$ cat src/rtl/frontend_backend_fifo_pkg.sv
// Shared types and configuration for the frontend/backend decoupling queue.
package frontend_backend_fifo_pkg;

   // Queue depth used by both the frontend and backend top levels.
   localparam int FRONTEND_FIFO_DEPTH = 4;

   // Packet handed from the Frontend ISU stage to backend issue.
   typedef struct packed {
      logic        valid;
      logic [31:0] pc;
      logic [31:0] instr;
   } frontend_packet_t;

endpackage

$ cat src/rtl/frontend_backend_fifo.sv
// Frontend -> backend decoupling queue: in-order packet FIFO with full-based
// stall, valid/ready head, and flush. Optional macro FRONTEND_FIFO_BYPASS_EN
// lets a packet reach the head combinationally when the queue is empty.
module frontend_backend_fifo
   import frontend_backend_fifo_pkg::*;
#(
   parameter  int DEPTH = FRONTEND_FIFO_DEPTH,
   localparam int PTR_W = $clog2(DEPTH),
   localparam int CNT_W = $clog2(DEPTH + 1)
) (
   input  logic             clk,
   input  logic             rst,
   input  logic             flush,
   input  frontend_packet_t in_packet,
   input  logic             in_hold,
   output logic             backend_busy,
   output frontend_packet_t out_packet,
   output logic             out_valid,
   input  logic             out_ready,
   output logic [CNT_W-1:0] count
);

   frontend_packet_t r_mem [DEPTH];
   logic [PTR_W-1:0] r_wr_ptr;
   logic [PTR_W-1:0] r_rd_ptr;
   logic [CNT_W-1:0] r_count;

   logic w_full;
   logic w_empty;
   logic w_take;
   logic w_bypass;
   logic w_push;
   logic w_pop;

   assign w_full  = (r_count == CNT_W'(DEPTH));
   assign w_empty = (r_count == '0);
   assign w_take  = in_packet.valid & ~in_hold & ~flush;

`ifdef FRONTEND_FIFO_BYPASS_EN
   // Empty queue and backend ready: the packet goes straight through unstored.
   assign w_bypass = w_empty & w_take & out_ready;
`else
   assign w_bypass = 1'b0;
`endif

   // Bubbles are never stored; a bypassed packet does not occupy a slot.
   assign w_push = w_take & ~w_full & ~w_bypass;
   // Only stored entries are popped; a bypassed packet leaves state untouched.
   assign w_pop  = ~w_empty & out_ready & ~flush;

   // Stall only from registered occupancy, never from out_ready or in_packet.
   assign backend_busy = w_full;
   assign count        = r_count;

   // Head presentation: stored head, else (bypass build) the incoming packet, else zero.
   always_comb begin
      out_valid  = 1'b0;
      out_packet = '0;
      if (!w_empty) begin
         out_valid  = 1'b1;
         out_packet = r_mem[r_rd_ptr];
      end
`ifdef FRONTEND_FIFO_BYPASS_EN
      else if (w_take) begin
         out_valid  = 1'b1;
         out_packet = in_packet;
      end
`endif
   end

   // Entry storage: written on push, intentionally not reset.
   always_ff @(posedge clk) begin
      if (w_push) begin
         r_mem[r_wr_ptr] <= in_packet;
      end
   end

   // Pointers and occupancy; flush empties the queue with no push/pop that cycle.
   always_ff @(posedge clk or negedge rst) begin
      if (!rst) begin
         r_wr_ptr <= '0;
         r_rd_ptr <= '0;
         r_count  <= '0;
      end else if (flush) begin
         r_wr_ptr <= '0;
         r_rd_ptr <= '0;
         r_count  <= '0;
      end else begin
         // DEPTH is a power of two, so natural pointer overflow wraps correctly.
         if (w_push) begin
            r_wr_ptr <= r_wr_ptr + PTR_W'(1);
         end
         if (w_pop) begin
            r_rd_ptr <= r_rd_ptr + PTR_W'(1);
         end
         case ({w_push, w_pop})
            2'b10:   r_count <= r_count + CNT_W'(1);
            2'b01:   r_count <= r_count - CNT_W'(1);
            default: r_count <= r_count;
         endcase
      end
   end

endmodule

$ cat config.mk
export PLATFORM = ihp-sg13g2
export DESIGN_NAME = frontend_backend_fifo
export DESIGN_NICKNAME = d
export VERILOG_FILES = /design/src/rtl/frontend_backend_fifo_pkg.sv /design/src/rtl/frontend_backend_fifo.sv
export SDC_FILE = /design/constraint.sdc
export NUM_CORES = 1
export LEC_CHECK = 0
export BUFFER_PORTS_ARGS = -buffer_cell sg13g2_buf_2
export CORE_MARGIN = 20
export CORE_UTILIZATION = 55
export CTS_BUF_LIST = sg13g2_buf_16
export DETAILED_ROUTE_END_ITERATION = 7
export PLACE_DENSITY = 0.77
export SYNTH_ARGS = -nofsm -noshare
export SYNTH_HDL_FRONTEND = slang
export SYNTH_SLANG_ARGS = --single-unit
$ cat constraint.sdc
create_clock -name clk -period 1.53 [get_ports clk]
set_input_delay 0.0765 -clock clk [delete_from_list [all_inputs] [get_ports clk]]
set_output_delay 0.0765 -clock clk [all_outputs]
set_load 0.01 [all_outputs]
==> metrics, run 1 <==
run status complete, no violations; CTS Buffer Depth 3; final worst-path cycle share 91.3%; GR Metal3 Demand/Resource 13.5%; routed vias/inst 5.49; crit path max-delay cell type mux4_1; Post-Route WL 36800 um; Rows 52; vias 6819; Synth Flop Type dfrbpq_1; sequential fraction of the synthesis area 59.0%; grt total ovfl 0; Die Span Y 241 um; CP Capture Type primary output; crit path launch type register; CTS Buf Count 43; CP Launch Point r_rd_ptr[0]$_DFFE_PN0P_; Mapped Cells 763; max-fanout violation count 0; TritonCTS clock tree built; die area 58000 um2; Root Driver buf_16; largest net degree at the start of global routing 9; # setup viols final 0; vias in the first global route 7769; post-synthesis cell area 22200 um2; first-pass GRT wire length 56300 um; Post-DP HPWL 27600 um; Final ANT Viol Nets 0; CTS sink count 267; Fin. Hold Viols 0; DRC Markers 0; #FFs+latches synth 267; VDD IR max 9.85 mV; Synth area leaders dfrbpq_1 59%, mux2_1 21%, mux4_1 11%, and2_1 2.7%, buf_8 2.1%; worst flop-to-flop path startpoint count[0]$_DFFE_PN0P_; Tapcell Cnt 0; post-synthesis mux area share 32.2%; Setup Total Neg Slack 0 ns; DIE WIDTH 241 um; Worst-Margin Slew 0.296 ns; Layout Area Growth over Synthesis 24.3%; Final Skew 0.00375 ns; commonest cells in the netlist 267 x dfrbpq_1, 257 x mux2_1, 67 x and2_1; Max Slew Vio Count 0; area leader, netlist dfrbpq_1; H-tree levels 3; WP data arrival 1.32 ns; Initial Util 56.3%; pwr/cell area 723 nW/um2; Synth top area share 59.0%; Cell Chain, Critical Path buf_2 > buf_2 > mux4_1 > and2_1 > buf_2; share of layout cells above drive strength 1 18.5%; YS warnings 1; xor and xnor area share after synthesis 0.196%; crit path kind register to primary output; post-synthesis area per instance 29.0 um2; I/O Pins 140; Worst-Skew Late Latency 0.26 ns; Required @ worst endpoint 1.45 ns; post-synthesis simple-gate area fraction 4.15%; GR Util All Layers 8.36%; initial antenna violation count 0; Rel. slew slack 88.2%; post-synth cell types 32; post-synthesis compound-gate area fraction 0.458%; Metal4 GRT Util 0.0600%; Clk pin slew, worst setup/hold paths 0.02 ns; diodes inserted 0; total of max-cap violations 0; Pre-antenna DRT Iters 4; fin crit period 1.40 ns; cell with the most instances after synthesis dfrbpq_1; GRT busiest layer Metal2; IO Port Bufs 139; Worst Hold Class input pin to register; Core Util, Final 70.0%; Placer Congestion 0.528; filler instances 1662; CP peak stage delay 0.29 ns; P_leak 0.951 uW; worst hold start in_packet[14]; footprint of the multi-input gates 8210 um2; core footprint 39300 um2; main combinational cell family by area after synthesis multiplexers; Layout Nets 1306; drt wl/cell 29.6 um; RSZ-0062 raised after global routing false; Metal2 Usage GRT 20.7%; most frequent CP cell buf_2; Fmax 716 MHz; crit path max fanout 8; register area 13100 um2; DRT iter0 DRCs 235
[critical path, delay by kind of cell (launching register included)]
kind	cells	cell delay, ns
buffers and inverters	3	0.49
AND/OR/NAND/NOR	1	0.09
flip-flops	1	0.19
multiplexers	1	0.29
[metrics by stage]
step	power [uW]	cell area [um2]	hold slack (ns)	worst slack, ns	std cells
finish	19900	27500	0.0320	0.133	1241
global route	20400	27500	0.00266	0.0335	1241
detailed placement	13100	25200	0.270	0.258	1187
global placement	13000	25200	0.270	0.269	1187
floorplan	12600	24000	0.174	0.344	1022
CTS	20000	27500	0.00114	0.0477	1238
[where the power goes]
group          total, uW  switching [uW]  internal, uW
Clock               6900            2150          4750
Combinational       1650             560          1090
Sequential         11400             390         11000
Total              19900            3100         16800
[flip-flops by register name (all words and copies together) (netlist names)]
| register | cells |
|---|---|
| count | 3 |
| r_mem | 260 |
| r_rd_ptr | 2 |
| r_wr_ptr | 2 |
[final timing paths]
kind / endpoint / cells past startpoint / slack (ns)
min: r_mem[0][14]$_DFFE_PP_ / 2 / 0.03
max: out_packet[48] / 5 / 0.13
max in group asynchronous: count[2]$_DFFE_PN0P_ / 1 / 1.45
max reg2reg: r_mem[2][30]$_DFFE_PP_ / 6 / 0.26
min reg2reg: r_mem[1][64]$_DFFE_PP_ / 1 / 0.28
min in group asynchronous: r_rd_ptr[1]$_DFFE_PN0P_ / 1 / 0.06
[metal layers]
layer   wire (um)  vias to the layer above
Metal5          0                        -
Metal4        237                        0
Metal3      16400                       37
Metal2      20100                     3030
Metal1          -                     3752
[layout make-up]
class / instances / area share, %
Sequential cell: 267 / 47.5
Multi-Input combinational cell: 433 / 29.8
Clock buffer: 50 / 8.23
Timing Repair Buffer: 230 / 7.62
Tie cell: 260 / 6.85
Inverter: 1 / 0.0198
[placed cells by master, fill, tap and decap left out, types with 2 or more instances in the layout]
cell / netlist / routed
mux2_1: 257 / 257
nand3_1: 3 / 3
or2_1: 2 / 2
tiehi: 1 / 260
mux4_1: 65 / 65
o21ai_1: 5 / 5
nand2_1: 4 / 4
nand4_1: 2 / 2
buf_2: 12 / 162
dfrbpq_1: 267 / 266
xor2_1: 2 / 2
a21oi_1: 3 / 3
buf_16: 0 / 50
dlygate4sd3_1: 0 / 2
buf_4: 10 / 5
nand2b_1: 4 / 4
and2_1: 67 / 67
buf_1: 19 / 56
nor2_1: 6 / 6
buf_8: 20 / 5
[repair_timing]
action / in CTS / in global routing
setup buffers: 0 / 2
gates resized for setup: 1 / 3
endpoints found under the hold margin: 3 / 1
pin swaps: 0 / 1
hold buffers: 1 / 1
setup endpoints to repair: 23 / 18
[kinds of logic after synthesis]
family,count (synthesis)
AOI/OAI and AO/OA,10
xor gates and xnor gates,3
buffers and inverters,62
DFF,267
muxes,322
other,1
and+or+nand+nor,98
Power figures use the tool's default switching activity.
==> inputs of run 2 (changes only) <==
--- a/config.mk
+++ b/config.mk
@@ -6,6 +6,7 @@
 export NUM_CORES = 1
 export LEC_CHECK = 0
 export BUFFER_PORTS_ARGS = -buffer_cell sg13g2_buf_2
+export CORE_ASPECT_RATIO = 0.6
 export CORE_MARGIN = 20
 export CORE_UTILIZATION = 55
 export CTS_BUF_LIST = sg13g2_buf_16
==> run 2 against run 1 <==
Against the previous run:
- register-to-register slack is essentially flat
- critical path depth is the same
- clock-buffer cell count is the same
- first-iteration DRC count shrank 21%
- highest routed layer unchanged
- clock skew grew 0.0019 ns
- die area grew 0.91%
- via count grew 1.2%
- sequential cell count is the same
- critical endpoint is now out_packet[39]
- total power grew 0.12%
- fmax shrank 1.7%
- final area grew 1.2%
==> metrics, run 2 (synthesis gave the netlist of run 1 again) <==
P_leak 0.925 uW; Final ANT Viol Nets 0; CP Capture Type primary output; CTS sink count 267; P_int 16900 uW; Post-Route WL 36800 um; Required @ worst endpoint 1.45 ns; Rel. slew slack 88.8%; Fmax 704 MHz; Fin. Hold Viols 0; Worst-Margin Slew 0.282 ns; run status complete, no violations; diodes inserted 0; filler instances 1624; Pre-antenna DRT Iters 4; max reg flops 260; total of max-cap violations 0; IO Port Bufs 139; max-fanout violation count 0; Final Skew 0.00562 ns; I/O Pins 140; TritonCTS clock tree built; Placer Congestion 0.512; Seq pwr share 57.1%; P_sw 3100 uW; die area 58500 um2; CTS Buf Count 43; Tapcell Cnt 0; pwr/cell area 716 nW/um2; DRC Markers 0; initial antenna violation count 0; Comb power frac 8.4%; kind of cell adding the most delay to the critical path buffers and inverters; core footprint 39100 um2; Clk pwr share 34.5%; switch share 15.5%; RSZ-0062 raised after global routing false; Post-CTS Setup Bufs 0; Root Driver buf_16; Clk pin slew, worst setup/hold paths 0.02 ns; share of layout cells above drive strength 1 18.8%; DR WL Metal3 17400 um; fin crit period 1.42 ns; routed vias/inst 5.46; drt wl/cell 29.1 um; crit path max fanout 8; Metal4 routed WL 113 um; Cell Chain, Critical Path buf_4 > buf_2 > mux4_1 > and2_1 > buf_2; first-pass GRT wire length 56800 um; largest net degree at the start of global routing 9; vias in the first global route 7943; Max Slew Vio Count 0; VDD IR max 13.0 mV; most frequent CP cell buf_2; commonest cells after routing, fill and taps aside 267 x dfrbpq_1, 260 x tiehi, 257 x mux2_1, 172 x buf_2, 67 x and2_1; GR Util All Layers 8.26%; grt total ovfl 0; CTS Buffer Depth 3; Rows 40; footprint of the multi-input gates 8200 um2; crit path launch type register; post-route cell area 27900 um2; WP data arrival 1.34 ns; # setup viols final 0; Biggest register r_mem; Initial Util 56.7%; Setup Total Neg Slack 0 ns; CP peak stage delay 0.30 ns; register area 13100 um2; placed instance area 25300 um2; H-tree levels 3; DRT iter0 DRCs 185; Worst Hold Class input pin to register; Layout Area Growth over Synthesis 25.8%; crit path max-delay cell type mux4_1; Post-DP HPWL 27700 um; Die Span Y 195 um; final worst-path cycle share 92.9%; vias 6899; Worst Path Buf+Inv 3; Layout Nets 1329; Core Util, Final 71.3%; commonest non-fill, non-tap cell in the layout dfrbpq_1; Worst-Skew Late Latency 0.26 ns; Metal2 WL 19200 um; crit path kind register to primary output; DIE WIDTH 299 um
run 2: cell count changes in the layout (fill, tap and decap cells not counted), sizes merged:
cell | before | now
buf | 278 | 282
dlygate4sd3 | 2 | 21
run 2: area by class of cell:
type                    count  area share (%)
flip-flops and latches    267            46.9
multi-input cells         433            29.4
repair buffers            253            8.75
clock buffers              50            8.13
tie cells                 260            6.77
inverters                   1          0.0195
run 2: stage by stage:
step | instances | total power (uW) | setup WS [ns] | hold slack [ns]
2_1_floorplan | 1022 | 12600 | 0.344 | 0.174
3_3_place_gp | 1193 | 13100 | 0.252 | 0.269
3_5_place_dp | 1193 | 13100 | 0.228 | 0.275
4_1_cts | 1252 | 20000 | 0.0292 | 0.000242
5_1_grt | 1264 | 20500 | 0.00436 | 0.000671
6_report | 1264 | 20000 | 0.109 | 0.0304
run 2: power groups by stage:
stage / Sequential (uW) / Clock [uW] / Combinational [uW]
floorplan: 11300 / 0 / 1270
global route: 11500 / 7200 / 1830
global placement: 11400 / 0 / 1600
CTS: 11400 / 6950 / 1660
finish: 11400 / 6890 / 1670
detailed placement: 11500 / 0 / 1630
run 2: worst register-to-register path, stage delays in order, from the launching register on:
cell and delay, ns:
dfrbpq_1 0.20, nor2_2 0.05, and2_1 0.11, nor4_2 0.16, buf_2 0.17, buf_1 0.24, mux2_1 0.22
run 2: routing by layer:
layer   vias up  part of all wire [%]  global-route usage, %
Metal1     3803                     -                      -
Metal2     3057                    52                   19.0
Metal3       39                    47                   14.5
Metal4        0                  0.31                      0
Metal5        -                     0                      0
run 2: worst paths after layout:
check	from	cells after the start	to	slack, ns
max	r_rd_ptr[0]$_DFFE_PN0P_	5	out_packet[39]	0.11
min	in_packet[49]	2	r_mem[3][49]$_DFFE_PP_	0.03
max reg2reg	count[0]$_DFFE_PN0P_	6	r_mem[2][54]$_DFFE_PP_	0.25
min reg2reg	r_mem[3][64]$_DFFE_PP_	1	r_mem[3][64]$_DFFE_PP_	0.29
max in group asynchronous	rst	1	r_wr_ptr[0]$_DFFE_PN0P_	1.44
min in group asynchronous	rst	1	count[2]$_DFFE_PN0P_	0.06
run 2: repair_timing:
action | 4_1_cts | 5_1_grt
hold buffers | 9 | 12
gates resized for setup | 0 | 3
endpoints found under the hold margin | 18 | 14
setup endpoints to repair | 0 | 11
==> inputs of run 3 (changes only) <==
--- a/config.mk
+++ b/config.mk
@@ -8,10 +8,11 @@
 export BUFFER_PORTS_ARGS = -buffer_cell sg13g2_buf_2
 export CORE_ASPECT_RATIO = 0.6
 export CORE_MARGIN = 20
-export CORE_UTILIZATION = 55
+export CORE_UTILIZATION = 45
 export CTS_BUF_LIST = sg13g2_buf_16
 export DETAILED_ROUTE_END_ITERATION = 7
-export PLACE_DENSITY = 0.77
+export PLACE_DENSITY = 0.65
+export REMOVE_ABC_BUFFERS = 1
 export SYNTH_ARGS = -nofsm -noshare
 export SYNTH_HDL_FRONTEND = slang
 export SYNTH_SLANG_ARGS = --single-unit
==> run 3 against run 2 <==
Against the previous run:
- final area grew 0.74%
- via count down 0.10%
- cell count is 0.47% higher
- clock-buffer cell count is the same
- combinational power about the same
- first-iteration DRC count down 3.8%
- sequential share of layout area fell by 0.35 points
- critical path type unchanged
- largest cell class unchanged
==> metrics, run 3 (synthesis gave the netlist of run 1 again) <==
Cell Chain, Critical Path buf_4 > buf_1 > mux4_1 > and2_1 > buf_2; pwr/cell area 712 nW/um2; crit path max fanout 8; Biggest register r_mem; Pre-antenna DRT Iters 4; Fin. Hold Viols 0; Core Util, Final 59.0%; diodes inserted 0; Placer Congestion 0.506; I/O Pins 140; crit path kind register to primary output; crit path max-delay cell type dfrbpq_1; commonest non-fill, non-tap cell in the layout dfrbpq_1; Post-Route WL 37500 um; Rows 44; Required @ worst endpoint 1.45 ns; Layout Nets 1335; CTS Buffer Depth 3; TritonCTS clock tree built; run status complete, no violations; H-tree levels 3; crit path launch type register; Hold WS 0.0332 ns; Layout Area Growth over Synthesis 26.8%; WP data arrival 1.33 ns; CP Capture Type primary output; Fmax 713 MHz; Cells after DPL 1194; max reg flops 260; Final Non-Filler Cells 1270; total of max-cap violations 0; Root Driver buf_16; routed vias/inst 5.43; Worst-Skew Late Latency 0.26 ns; total power 20000 uW; P_leak 1.44 uW; Final Skew 0.00368 ns; kind of cell adding the most delay to the critical path buffers and inverters; vias in the first global route 8062; Post-DP HPWL 28500 um; drt wl/cell 29.5 um; Max Slew Vio Count 0; CP peak stage delay 0.27 ns; Worst Path Buf+Inv 3; fin crit period 1.40 ns; Die Span Y 212 um; IO Port Bufs 139; # setup viols final 0; Tapcell Cnt 0; final worst-path cycle share 91.6%; largest net degree at the start of global routing 9; CTS sink count 267; grt total ovfl 0; Initial Util 46.6%; CTS Buf Count 43; vias 6892; Setup Total Neg Slack 0 ns; RSZ-0062 raised after global routing false; Rel. slew slack 89.4%; Post-CTS Setup Bufs 0; commonest cells after routing, fill and taps aside 267 x dfrbpq_1, 260 x tiehi, 257 x mux2_1, 156 x buf_2, 67 x and2_1; GR Util All Layers 7.13%; Final ANT Viol Nets 0; share of layout cells above drive strength 1 18.2%; DRC Markers 0; Worst Hold Class input pin to register; initial antenna violation count 0; VDD IR max 17.0 mV; max-fanout violation count 0; die area 69200 um2; DRT iter0 DRCs 178; DIE WIDTH 326 um; first-pass GRT wire length 57700 um; Worst-Margin Slew 0.266 ns; Clk pin slew, worst setup/hold paths 0.02 ns; core footprint 47600 um2
-- run 3: per-stage QoR --
step,area [um2],setup WS [ns]
final,28100,0.128
after global routing,28100,0.00107
after global placement,25400,0.208
after CTS,28100,0.0483
after detailed placement,25400,0.188
after floorplan,23200,-2.14
-- run 3: timing repair --
action,in CTS,in global routing
setup endpoints to repair,1,0
resized for setup,1,0
endpoints found under the hold margin,52,1
hold buffers,25,1
-- run 3: final timing paths --
kind | startpoint | end | slack (ns) | cells after the start
max reg2reg | count[1]$_DFFE_PN0P_ | r_mem[2][8]$_DFFE_PP_ | 0.19 | 6
max in group asynchronous | rst | r_wr_ptr[0]$_DFFE_PN0P_ | 1.45 | 1
min | in_packet[10] | r_mem[2][10]$_DFFE_PP_ | 0.03 | 2
max | r_rd_ptr[0]$_DFFE_PN0P_ | out_packet[27] | 0.13 | 5
min reg2reg | r_mem[1][64]$_DFFE_PP_ | r_mem[1][64]$_DFFE_PP_ | 0.29 | 1
min in group asynchronous | rst | count[2]$_DFFE_PN0P_ | 0.06 | 1
-- run 3: worst register-to-register path, stage delays in order, from the launching register on --
cell and delay [ns]:
dfrbpq_1 0.20, nor2_2 0.05, and2_1 0.12, nor4_2 0.24, buf_8 0.15, buf_1 0.24
mux2_1 0.22
-- run 3: per-layer routing --
metal / up-vias / wire, um / part of all wire, % / GRT usage [%]
Metal1: 3816 / - / - / -
Metal3: 26 / 18400 / 49 / 12.9
Metal4: 0 / 117 / 0.31 / 0
Metal5: - / 0 / 0 / 0
Metal2: 3050 / 19000 / 51 / 15.9
-- run 3: where the power goes --
| part | internal [uW] | switching (uW) |
|---|---|---|
| registers | 11000 | 393 |
| clock network | 4750 | 2180 |
| logic | 1130 | 554 |
| total | 16900 | 3130 |
-- run 3: cell type report --
cell class,instances,area (um2)
tie,260,1890
sequential,267,13100
inverter,1,5.44
multi-input combinational,433,8200
clock buffer,50,2270
fill,2300,19500
timing repair buffer,259,2650
